--- config.mk ---
export PLATFORM = ihp-sg13g2
export DESIGN_NAME = prog_loader_ctrl
export DESIGN_NICKNAME = d
export VERILOG_FILES = /design/src/rtl/prog_loader_pkg.sv /design/src/rtl/prog_loader_ctrl_cnt.sv /design/src/rtl/prog_loader_ctrl.sv
export SDC_FILE = /design/constraint.sdc
export NUM_CORES = 1
export LEC_CHECK = 0
export ABC_AREA = 1
export BUFFER_PORTS_ARGS = -buffer_cell sg13g2_buf_2
export CAP_MARGIN = 30
export CORE_MARGIN = 25
export CORE_UTILIZATION = 40
export CTS_CLUSTER_DIAMETER = 40
export DETAILED_ROUTE_END_ITERATION = 6
export HOLD_SLACK_MARGIN = 0.05
export SYNTH_ARGS = -nofsm -noshare
export SYNTH_HDL_FRONTEND = slang
export SYNTH_SLANG_ARGS = --single-unit
--- constraint.sdc ---
create_clock -name i_clk -period 1.72 [get_ports i_clk]
set_clock_uncertainty 0.05 [all_clocks]
set_input_delay 0.172 -clock i_clk [delete_from_list [all_inputs] [get_ports i_clk]]
set_output_delay 0.172 -clock i_clk [all_outputs]
set_load 0.03 [all_outputs]
--- src/rtl/prog_loader_pkg.sv ---
// Shared constants for the program loader: defaults, the HLT padding byte
// and the sequencer state encoding.
package prog_loader_pkg;

  localparam int DEPTH_DEF   = 32;
  localparam int ADDR_W_DEF  = 5;
  localparam int TIMEOUT_DEF = 20000;

  localparam logic [7:0] HLT_BYTE = 8'h00;

  typedef logic [2:0] state_t;

  localparam state_t ST_IDLE   = 3'd0;
  localparam state_t ST_LOAD   = 3'd1;
  localparam state_t ST_FILL   = 3'd2;
  localparam state_t ST_RUN    = 3'd3;
  localparam state_t ST_HALTED = 3'd4;
  localparam state_t ST_ERROR  = 3'd5;

endpackage

--- src/rtl/prog_loader_ctrl_cnt.sv ---
// Clearable up-counter that stops at TERM and flags it. Used both as the
// inter-byte timeout counter and as the saturating RUN cycle counter.
module loader_timeout_cnt #(
  parameter int          W    = 16,
  parameter int unsigned TERM = 65535
) (
  input  logic         i_clk,
  input  logic         i_reset,
  input  logic         i_clr,
  input  logic         i_en,
  output logic [W-1:0] o_count,
  output logic         o_term
);

  localparam logic [W-1:0] TERM_V = W'(TERM);

  logic [W-1:0] r_count;

  assign o_count = r_count;
  assign o_term  = (r_count == TERM_V);

  // clear wins over enable; the count holds once it reaches TERM
  always_ff @(posedge i_clk or posedge i_reset) begin
    if (i_reset) begin
      r_count <= '0;
    end else if (i_clr) begin
      r_count <= '0;
    end else if (i_en && !o_term) begin
      r_count <= r_count + W'(1);
    end
  end

endmodule

--- src/rtl/prog_loader_ctrl.sv ---
// Program-load / run sequencer: streams UART bytes into instruction memory,
// pads the remainder with HLT, then releases the core and watches for HLT.
//
//   state  | meaning
//   IDLE   | core held in reset, waiting for load_req
//   LOAD   | accepting bytes into imem[byte_count]
//   FILL   | writing HLT from byte_count to DEPTH-1
//   RUN    | core running (reset pulsed for the first cycle)
//   HALTED | core stopped on HLT, state kept observable
//   ERROR  | framing error or inter-byte timeout, waits for clear_err
module prog_loader_ctrl
  import prog_loader_pkg::*;
#(
  parameter int DEPTH   = DEPTH_DEF,
  parameter int ADDR_W  = ADDR_W_DEF,
  parameter int TIMEOUT = TIMEOUT_DEF
) (
  input  logic              i_clk,
  input  logic              i_reset,
  input  logic              i_load_req,
  input  logic              i_clear_err,
  input  logic              i_rx_valid,
  input  logic [7:0]        i_rx_data,
  input  logic              i_rx_fe,
  input  logic              i_cpu_halted,
  output logic              o_imem_we,
  output logic [ADDR_W-1:0] o_imem_addr,
  output logic [7:0]        o_imem_wdata,
  output logic              o_cpu_rst,
  output logic              o_cpu_hold,
  output logic              o_done,
  output logic              o_error,
  output logic              o_overflow,
  output logic [ADDR_W:0]   o_byte_count,
  output logic [15:0]       o_run_cycles
);

  localparam int              TO_W      = $clog2(TIMEOUT + 1);
  localparam logic [ADDR_W:0] DEPTH_CNT = (ADDR_W + 1)'(DEPTH);

  state_t            r_state;
  state_t            w_state_nxt;
  logic [ADDR_W:0]   r_byte_count;
  logic [ADDR_W:0]   r_fill_ptr;
  logic [ADDR_W:0]   w_bc_nxt;
  logic              r_overflow;
  logic              r_run_first;
  logic              r_we;
  logic [ADDR_W-1:0] r_addr;
  logic [7:0]        r_wdata;

  logic              w_fe;
  logic              w_accept;
  logic              w_discard;
  logic              w_enter_load;
  logic              w_enter_run;
  logic [TO_W-1:0]   w_to_count;
  logic              w_to_term;
  logic              w_to_hit;
  logic              w_run_sat;

  assign w_fe         = (r_state == ST_LOAD) && i_rx_valid && i_rx_fe;
  assign w_accept     = (r_state == ST_LOAD) && i_rx_valid && !i_rx_fe &&
                        (r_byte_count != DEPTH_CNT);
  assign w_discard    = (r_state == ST_LOAD) && i_rx_valid && !i_rx_fe &&
                        (r_byte_count == DEPTH_CNT);
  assign w_bc_nxt     = w_accept ? r_byte_count + (ADDR_W + 1)'(1) : r_byte_count;
  assign w_enter_load = (r_state != ST_LOAD) && (w_state_nxt == ST_LOAD);
  assign w_enter_run  = (r_state != ST_RUN) && (w_state_nxt == ST_RUN);
  // ERROR is entered on the edge where the idle count would reach TIMEOUT
  assign w_to_hit     = (w_to_count == TO_W'(TIMEOUT - 1)) && (r_byte_count != '0);

  loader_timeout_cnt #(
    .W    (TO_W),
    .TERM (TIMEOUT)
  ) u_timeout (
    .i_clk   (i_clk),
    .i_reset (i_reset),
    .i_clr   (w_enter_load || w_accept),
    .i_en    ((r_state == ST_LOAD) && (r_byte_count != '0) && !w_to_term),
    .o_count (w_to_count),
    .o_term  (w_to_term)
  );

  loader_timeout_cnt #(
    .W    (16),
    .TERM (16'hFFFF)
  ) u_run_cnt (
    .i_clk   (i_clk),
    .i_reset (i_reset),
    .i_clr   (w_enter_run),
    .i_en    ((r_state == ST_RUN) && !w_run_sat),
    .o_count (o_run_cycles),
    .o_term  (w_run_sat)
  );

  // next-state decode; framing error beats timeout beats load_req fall
  always_comb begin
    w_state_nxt = r_state;
    case (r_state)
      ST_IDLE: begin
        if (i_load_req) w_state_nxt = ST_LOAD;
      end
      ST_LOAD: begin
        if (w_fe) begin
          w_state_nxt = ST_ERROR;
        end else if (w_to_hit && !w_accept) begin
          w_state_nxt = ST_ERROR;
        end else if (!i_load_req) begin
          if (w_bc_nxt == '0)                  w_state_nxt = ST_IDLE;
          else if (r_byte_count == DEPTH_CNT)  w_state_nxt = ST_RUN;
          else                                 w_state_nxt = ST_FILL;
        end
      end
      ST_FILL: begin
        if (r_fill_ptr == DEPTH_CNT) w_state_nxt = ST_RUN;
      end
      ST_RUN: begin
        if (i_load_req)                         w_state_nxt = ST_LOAD;
        else if (i_cpu_halted && !r_run_first)  w_state_nxt = ST_HALTED;
      end
      ST_HALTED: begin
        if (i_load_req) w_state_nxt = ST_LOAD;
      end
      ST_ERROR: begin
        if (i_clear_err) w_state_nxt = ST_IDLE;
      end
      default: w_state_nxt = ST_IDLE;
    endcase
  end

  // state, byte/fill pointers and the registered memory write port
  always_ff @(posedge i_clk or posedge i_reset) begin
    if (i_reset) begin
      r_state      <= ST_IDLE;
      r_byte_count <= '0;
      r_fill_ptr   <= '0;
      r_overflow   <= 1'b0;
      r_run_first  <= 1'b0;
      r_we         <= 1'b0;
      r_addr       <= '0;
      r_wdata      <= '0;
    end else begin
      r_state     <= w_state_nxt;
      r_run_first <= w_enter_run;
      r_we        <= 1'b0;
      if (w_enter_load) begin
        r_byte_count <= '0;
        r_overflow   <= 1'b0;
      end else begin
        if (w_accept) begin
          r_we         <= 1'b1;
          r_addr       <= r_byte_count[ADDR_W-1:0];
          r_wdata      <= i_rx_data;
          r_byte_count <= w_bc_nxt;
        end
        if (w_discard) r_overflow <= 1'b1;
      end
      if ((r_state == ST_LOAD) && (w_state_nxt == ST_FILL)) begin
        r_fill_ptr <= w_bc_nxt;
      end else if ((r_state == ST_FILL) && (r_fill_ptr != DEPTH_CNT)) begin
        r_we       <= 1'b1;
        r_addr     <= r_fill_ptr[ADDR_W-1:0];
        r_wdata    <= HLT_BYTE;
        r_fill_ptr <= r_fill_ptr + (ADDR_W + 1)'(1);
      end
    end
  end

  // core control follows the state; reset is released after the first RUN cycle
  always_comb begin
    o_cpu_rst  = 1'b1;
    o_cpu_hold = 1'b1;
    case (r_state)
      ST_RUN: begin
        o_cpu_rst  = r_run_first;
        o_cpu_hold = 1'b0;
      end
      ST_HALTED: o_cpu_rst = 1'b0;
      default: ;
    endcase
  end

  assign o_imem_we    = r_we;
  assign o_imem_addr  = r_addr;
  assign o_imem_wdata = r_wdata;
  assign o_done       = (r_state == ST_HALTED);
  assign o_error      = (r_state == ST_ERROR);
  assign o_overflow   = r_overflow;
  assign o_byte_count = r_byte_count;

endmodule

==> impl_results.md, run 1 <==
- Run status: finished, violations left
- Failing checks: max-fanout violations, negative setup slack
- Peak supply drop: 9.25 mV
- Metal3 track utilization from global routing: 9.35%
- Die outline height: between 150 and 200 µm
- Drt pass-1 iters: 4
- Data required time of the worst path: about 1.9 ns
- TritonCTS clock tree: done
- Seq cells post-synth: 62
- Cell Rows: 31
- Via density per instance: 5.49
- Final-layout setup total negative slack: -0.0346 ns
- Root Buffer Master: buf_4
- Crit-path max FO: 5
- Number of antenna violations at the first check in global routing: 0
- Post-DP Area: 0.00674 mm²
- Power after layout: 5.28 mW
- Horizontal die dimension: approximately 170 µm
- Global-route wire length before repair: 18900 µm
- Die Footprint: 0.0294 mm²
- GR Util Metal2: 14.1%
- Final-report hold violation count: 0
- Setup slack after layout: -0.00968 ns
- Total power per unit cell area: 707 mW/mm²
- Hpwl dp: 9490 µm
- Layer carrying the most global-route usage: Metal2
- Global routing Metal4 resource utilization: 0%
- Total setup violations reported at the end of the flow: 10
- Crit path kind: reg -> reg
- Number of remaining DRC errors: 0
- Worst relative slew slack: slightly above 90%
- Total global routing track utilization: 5.74%
- Critical path arrival: 1.89 ns
- Max Freq: 578 MHz
- Via count of the first global-routing pass: 3052
- Clock Tree Buf Depth: 2
- Number of max-fanout violations in the final report: 1
- Final RePlAce weighted congestion: 0.558
- Worst hold margin: 0.0729 ns
- Depth of the CTS H-tree: 4
- Fraction of final layout cells with drive strength greater than 1: ~21%
- Mean instance size in the synthesized netlist: 14.7 µm²
- Sequential cell area in the final layout: 0.00304 mm²
- Distinct cell type count of the synthesized netlist: 25
- Clock slew at the register clock pins of the worst setup and hold paths: around 0.030 ns
- Number of placed instances with taps included: 502
- Max-cap violations: 0
- Fraction of the yosys area taken by sequential cells: between 50% and 60%
- Cell area after layout: around 0.0075 mm²
- Nets: 557
- Actual transition at the worst max-transition pin: about 0.24 ns
- Average wire per standard cell: 22.0 µm
- Crit end category: flop
- Pleak: 459 nW
- Drt initial violations: 139
- Vias after detailed routing: 2975
- Post-synth net total: 416
- Tap Count: 0
- Worst Reg2Reg Path Length in Cells: 15
- Maximum number of pins on one net before global-route repair: 17
- Final global-route overflow total: 0
- Clock network latency to the later pin of the worst-skew pair: approximately 0.33 ns
- Worst hold-check path type: in -> async
- # fillers: around 820
- Wire length after detailed routing: 12000 µm
- Number of clock sinks: 62
- Cell area after synthesis: approximately 0.006 mm²
- Commonest non-fill, non-tap cell in the layout: buf_2
- Filler-free cell count of the finished design: 542
- Post-Syn Instances: 401
- Yosys warning count: 1
- RSZ-0062 raised after global routing: true
- Portion of the clock cycle consumed by the worst path in the final layout: 101%
- Clock buffer count from CTS: 17
- IO Pins: 56
- Core region area: about 0.014 mm²
- Type of element launching the critical path: flop
- Post-detailed-route count of antenna-violating nets: 0
- Area taken by multi-input logic gates: 0.00251 mm²
- Final Max Tran Viols: 0
- Effective utilization at floorplan: 41.6%
- Number of diodes added for antenna fixing: 0
- Area grow syn2layout: 26.6%
- Top library cells by usage in the layout, fill and taps aside: 63 x buf_2, 61 x dfrbpq_1, 56 x inv_1
- Final period demand of the worst path: 1.73 ns
- Buffers added on ports: between 50 and 60
-- synthesized netlist by cell type --
cell type  count  share of area (%)
a21oi_1       21                3.2
a22oi_1        5               0.92
nor4_1         3               0.55
xnor2_1       14                3.4
nor3_2         3               0.83
nand2_2        5               0.92
nor2b_1       16                2.5
nand3_1       33                5.1
nand2_1       59                7.3
nand3b_1       2               0.43
inv_1         56                5.2
buf_2          1               0.15
nand4_1        7                1.3
nor3_1        14                2.2
dfrbpq_1      62                 52
buf_1          4               0.49
nand2b_1       7                1.1
xor2_1         4               0.98
inv_2          3               0.37
nor2_1        47                5.8
buf_8          1               0.40
nor2_2         8                1.5
and2_1         1               0.15
or2_1          3               0.46
o21ai_1       22                3.4
-- metrics by stage --
stage	worst slack, ns	util, %
finish	-0.00968	52.6
detailed placement	-0.0352	47.6
floorplan	0.000408	-
global route	-0.171	52.6
global placement	0.0296	47.6
CTS	-0.00127	51.5
-- critical path, stage by stage (launching register included) --
cell and delay [ns]:
dfrbpq_1 0.18, inv_2 0.05, nand3_1 0.14, nor3_2 0.13, nand3_1 0.14, nor3_2 0.20, nand2_1 0.10, xnor2_1 0.12
nor2_1 0.07, nand2_1 0.06, nand2_2 0.04, nand2_2 0.08, nand2_2 0.07, buf_8 0.09, nand2_2 0.04, nor2b_1 0.05
-- final timing paths --
path                            slack (ns)       startpoint                     to
min in group i_clk                    0.13       i_load_req             r_state[1]
worst min-delay path                  0.07          i_reset  u_timeout.o_count[11]
worst min register to register        0.24  o_imem_wdata[3]        o_imem_wdata[3]
worst max-delay path                 -0.01       r_state[1]   u_run_cnt.o_count[9]
max in group asynchronous             1.09          i_reset          r_fill_ptr[2]
worst max register to register       -0.01       r_state[1]   u_run_cnt.o_count[9]
-- sequential cells by signal (all words and copies together), names as in the netlist --
name,cells
o_imem_wdata,8
o_overflow,1
r_state,3
u_timeout.o_count,15
r_run_first,1
r_fill_ptr,6
o_imem_addr,5
o_byte_count,6
o_imem_we,1
u_run_cnt.o_count,16
-- report_power, final --
group / switching (mW) / total, mW / internal (mW)
Sequential: 0.154 / 2.58 / 2.42
Clock: 0.398 / 1.10 / 0.703
Combinational: 0.997 / 1.60 / 0.605
Total: 1.55 / 5.28 / 3.73
-- layer usage --
metal,wire length [µm],vias up
Metal4,247,0
Metal3,5470,51
Metal5,0,-
Metal1,-,1628
Metal2,6240,1296
-- what timing repair did --
action,CTS,global route
setup buffers,1,11
resized for setup,2,23
hold buffers,9,0
setup endpoints to repair,25,46
hold endpoints to repair,9,0
pin swaps,1,12
-- final cells by class --
type	count	share of cell area [%]
clock inverter	2	0.146
sequential	62	40.7
clock buffer	17	5.25
inverter	59	4.52
multi-input combinational	274	33.6
timing repair buffer	128	15.7
-- logic make-up (layout without fill, tap and decap cells) --
| logic type | Yosys count | count (layout) | synth area share, % |
|---|---|---|---|
| buffers and inverters | 65 | 206 | 6.58 |
| XOR/XNOR | 18 | 18 | 4.43 |
| AO/OA/AOI/OAI | 48 | 48 | 7.54 |
| AND/OR/NAND/NOR | 208 | 208 | 29.9 |
| flip-flops | 62 | 62 | 51.5 |
No activity file was read; power rests on OpenSTA's default activity.
==> inputs of run 2 (changes only) <==
- SETUP_SLACK_MARGIN: unset -> 0.4
==> impl_results.md, run 2 (same netlist as run 1, synthesis figures left out) <==
- Run status: finished, violations left
- Failing checks: max-fanout violations
- Global-route wire length before repair: 20200 µm
- Cell area after layout: 0.00817 mm²
- Type of element launching the critical path: flop
- Top library cells by usage in the layout, fill and taps aside: 91 x buf_1, 69 x buf_2, 57 x dfrbpq_1
- Clock Tree Buf Depth: 2
- Effective utilization at floorplan: 41.6%
- Number of antenna violations at the first check in global routing: 0
- Horizontal die dimension: 171 µm
- Cell Rows: 31
- RSZ-0062 raised after global routing: true
- Crit end category: flop
- Crit-path max FO: 6
- Max-cap violations: 0
- Actual transition at the worst max-transition pin: 0.228 ns
- Metal3 track utilization from global routing: under 10%
- Drt pass-1 iters: 4
- Net switching component of the power: roughly 1.7 mW
- Power share of the clock group: a little over a fifth
- Final RePlAce weighted congestion: between 0.5 and 0.6
- Total global routing track utilization: 6.10%
- Peak supply drop: 8.14 mV
- Combinational Power Share: roughly a third
- Core occupancy in the finished layout: 57.7%
- Layer carrying the most global-route usage: Metal2
- GR Util Metal2: 14.9%
- Fraction of final layout cells with drive strength greater than 1: 28.7%
- Drt initial violations: roughly 210
- Flip-flop count of the largest register after layout: 16
- Die outline height: 171 µm
- Number of remaining DRC errors: 0
- Via count of the first global-routing pass: ~3300
- Clock buffer count from CTS: 17
- Final global-route overflow total: 0
- Clock network latency to the later pin of the worst-skew pair: 0.34 ns
- Area grow syn2layout: 38.6%
- Hpwl dp: 9360 µm
- Max Freq: 596 MHz
- Portion of the clock cycle consumed by the worst path in the final layout: roughly 98%
- Number of placed instances with taps included: 507
- Post-DP Area: 0.00688 mm²
- Worst Setup Slack post-DPL: around 0.0054 ns
- Root Buffer Master: buf_4
- Post-detailed-route count of antenna-violating nets: 0
- Data required time of the worst path: about 1.9 ns
- Die Footprint: ~0.029 mm²
- Maximum number of pins on one net before global-route repair: 17
- Nets: ~600
- Clock slew at the register clock pins of the worst setup and hold paths: 0.03 ns
- Core region area: ~0.014 mm²
- Proportion of power drawn by flip-flops and latches: approximately 45%
- Worst relative slew slack: 90.9%
- IO Pins: 56
- Buffers added on ports: 55
- Via density per instance: between 5 and 6
- Commonest non-fill, non-tap cell in the layout: buf_1
- Number of diodes added for antenna fixing: 0
- Final Max Tran Viols: 0
- Depth of the CTS H-tree: 4
- Filler-free cell count of the finished design: 595
- Total power per unit cell area: between 600 and 700 mW/mm²
- Worst hold-check path type: in -> reg
- Wire length after detailed routing: ~13000 µm
- Final period demand of the worst path: 1.68 ns
- Global routing Metal4 resource utilization: 0.342%
- Number of clock sinks: 62
- Crit path kind: reg -> reg
- Number of max-fanout violations in the final report: 1
- Critical path arrival: 1.85 ns
- Net Sw Frac: 30.0%
- Total setup violations reported at the end of the flow: 0
- Vias after detailed routing: 3212
- Setup slack after layout: ~0.042 ns
- Int Pwr: 3.99 mW
- Average wire per standard cell: 21.7 µm
- Final-report hold violation count: 0
- Worst hold margin: 0.144 ns
- Pleak: 428 nW
- TritonCTS clock tree: done
- Tap Count: 0
-- run 2: final cells by class --
type / count / area (µm²)
fill: 770 / 6000
sequential: 62 / 3050
inverter: 59 / 343
multi-input combinational: 274 / 2670
timing repair buffer: 169 / 1620
clock inverter: 2 / 10.9
clock buffer: 29 / 479
-- run 2: power groups by stage --
stage	Combinational [mW]	Clock, mW	Sequential (mW)
after detailed placement	1.58	0	2.59
final	1.89	1.23	2.58
after CTS	1.72	1.24	2.58
after global routing	2.06	1.32	2.61
after global placement	1.56	0	2.58
after floorplan	0.808	0	2.78
-- run 2: per-stage QoR --
step | power [mW] | setup TNS (ns)
global route | 5.99 | -1.98
finish | 5.69 | 0
global placement | 4.14 | 0
detailed placement | 4.17 | 0
floorplan | 3.58 | 0
CTS | 5.55 | 0
-- run 2: final timing paths --
path	start	endpoint	slack [ns]	cells past startpoint
worst max-delay path	r_state[1]	u_run_cnt.o_count[5]	0.04	14
worst min-delay path	i_rx_valid	r_state[0]	0.14	5
worst max register to register	r_state[1]	u_run_cnt.o_count[5]	0.04	14
worst min register to register	o_imem_wdata[6]	o_imem_wdata[6]	0.24	2
max in group asynchronous	i_reset	o_imem_addr[4]	0.72	5
min in group asynchronous	i_reset	u_run_cnt.o_count[10]	0.39	3
-- run 2: worst max-delay path: stages, from the launching register on --
cell	delay (ns)
dfrbpq_2	0.20
inv_4	0.03
nand3_1	0.10
nor3_2	0.11
nand3_1	0.14
nor3_2	0.18
nand3_1	0.15
xnor2_1	0.14
nand2_2	0.07
nand2_2	0.04
nand2_2	0.07
nand2_2	0.08
inv_4	0.06
buf_8	0.09
nor2_2	0.05
-- run 2: timing repair --
action / CTS / global route
pin swaps: 13 / 19
gates resized for setup: 27 / 42
setup endpoints to repair: 54 / 62
setup buffers: 35 / 12
endpoints found under the hold margin: 11 / 0
hold buffers: 10 / 0
-- run 2: metal layers --
metal	share of wire, %	vias to the layer above	wire (µm)
Metal2	52	1413	6730
Metal5	0	-	0
Metal1	-	1717	-
Metal3	44	82	5710
Metal4	3.6	0	465
==> inputs of run 3 (changes only) <==
- RECOVER_POWER: unset -> 100
==> impl_results.md, run 3 (same netlist as run 1, synthesis figures left out) <==
- Run status: finished, violations left
- Failing checks: max-fanout violations
- Peak supply drop: around 12 mV
- Maximum number of pins on one net before global-route repair: 17
- Setup slack after layout: roughly 0.045 ns
- Critical Path End: u_run_cnt.o_count[5]
- FF-to-FF End: u_run_cnt.o_count[5]
- Post-DP Area: 0.00688 mm²
- Number of antenna violations at the first check in global routing: 0
- Number of diodes added for antenna fixing: 0
- Crit end category: flop
- Type of element launching the critical path: flop
- Core region area: about 0.014 mm²
- Clock buffer count from CTS: 17
- Crit path kind: reg -> reg
- Horizontal die dimension: 171 µm
- Die Footprint: 0.0294 mm²
- Area taken by multi-input logic gates: roughly 0.0027 mm²
- Tap Count: 0
- Data required time of the worst path: between 1.5 and 2 ns
- Global-route wire length before repair: 20200 µm
- Commonest non-fill, non-tap cell in the layout: buf_1
- Worst Setup Slack post-DPL: 0.00543 ns
- Hpwl dp: 9360 µm
- Portion of the clock cycle consumed by the worst path in the final layout: 97.4%
- Depth of the CTS H-tree: 4
- IO Pins: between 50 and 60
- Number of max-fanout violations in the final report: 1
- Root Buffer Master: buf_4
- Power after layout: between 5 and 6 mW
- Critical path arrival: 1.84 ns
- Nets: around 600
- Via count of the first global-routing pass: 3259
- Final Max Tran Viols: 0
- Flip-flop count of the largest register after layout: 16
- Via density per instance: 5.39
- Max-cap violations: 0
- Worst hold path startpoint: i_rx_valid
- Total global routing track utilization: 6.10%
- Clock slew at the register clock pins of the worst setup and hold paths: 0.03 ns
- Number of clock sinks: slightly above 60
- Die outline height: 171 µm
- Final global-route overflow total: 0
- Clock network latency to the later pin of the worst-skew pair: around 0.34 ns
- Core occupancy in the finished layout: 57.2%
- Effective utilization at floorplan: about two fifths
- Worst hold-check path type: in -> reg
- Final-report hold violation count: 0
- Worst Reg2Reg Path Length in Cells: 14
- Sequential cell area in the final layout: around 0.0030 mm²
- Pleak: 427 nW
- Critical Path Start: r_state[1]
- Top library cells by usage in the layout, fill and taps aside: 125 x buf_1, 57 x dfrbpq_1, 56 x inv_1
- Max Freq: between 500 and 600 MHz
- RSZ-0062 raised after global routing: true
- Buffers added on ports: 55
- Drt initial violations: 199
- Clock Tree Buf Depth: 2
- Actual transition at the worst max-transition pin: between 0.2 and 0.25 ns
- Cell area after layout: 0.00811 mm²
- Final RePlAce weighted congestion: between 0.5 and 0.6
- Final-layout setup total negative slack: 0 ns
- Vias after detailed routing: 3208
- Setup slack of the most critical reg-to-reg path: approximately 0.045 ns
- Post-detailed-route count of antenna-violating nets: 0
- Total setup violations reported at the end of the flow: 0
- Final period demand of the worst path: 1.68 ns
- Drt pass-1 iters: 4
- # fillers: just under 800
- Total power per unit cell area: 697 mW/mm²
- TritonCTS clock tree: done
- Number of remaining DRC errors: 0
- Average wire per standard cell: 21.7 µm
- Worst reg2reg startpoint: r_state[1]
- Crit-path max FO: 6
- Cell Rows: 31
- Area grow syn2layout: 37.5%
- Wire length after detailed routing: 12900 µm
- Worst relative slew slack: 91.0%
- Fraction of final layout cells with drive strength greater than 1: 22.9%
## run 3: worst min path at each step
stage | end | slack (ns) | depth (start not counted)
after floorplan | r_fill_ptr[5] | 0.24 | 2
after global placement | o_imem_wdata[3] | 0.22 | 2
after detailed placement | o_imem_wdata[6] | 0.23 | 2
after CTS | r_state[2] | 0.12 | 4
after global routing | r_state[2] | 0.14 | 4
final | r_state[0] | 0.14 | 5
## run 3: per-layer routing
layer,global-route usage [%],routed length (µm)
Metal3,9.79,5710
Metal2,14.9,6810
Metal4,0.342,374
Metal5,0,0
## run 3: layout make-up
type                       count  share of cell area (%)
timing repair buffer         169                    19.2
sequential                    62                    37.6
multi-input combinational    274                    33.0
clock buffer                  29                    5.91
clock inverter                 2                   0.134
inverter                      59                    4.21
## run 3: metrics by stage
stage	cells	hold WS (ns)
6_report	595	0.143
5_1_grt	595	0.138
4_1_cts	583	0.121
3_5_place_dp	507	0.228
3_3_place_gp	507	0.225
2_1_floorplan	401	0.236
## run 3: worst max-delay path: stages (launching register included)
cell and delay (ns):
dfrbpq_2 0.20, inv_4 0.03, nand3_1 0.10, nor3_2 0.11, nand3_1 0.14, nor3_2 0.18
nand3_1 0.15, xnor2_1 0.14, nand2_2 0.07, nand2_2 0.04, nand2_2 0.07, nand2_2 0.08
inv_4 0.06, buf_8 0.09, nor2_2 0.05
## run 3: timing repair
action,CTS,global route
resized for setup,27,42
setup buffers,35,12
endpoints found under the setup margin,54,62
hold buffers,10,0
endpoints found under the hold margin,11,0
pin swaps,13,19
## run 3: where the power goes
part | switching [mW] | internal [mW]
clock network | 0.444 | 0.782
registers | 0.150 | 2.43
logic | 1.11 | 0.732
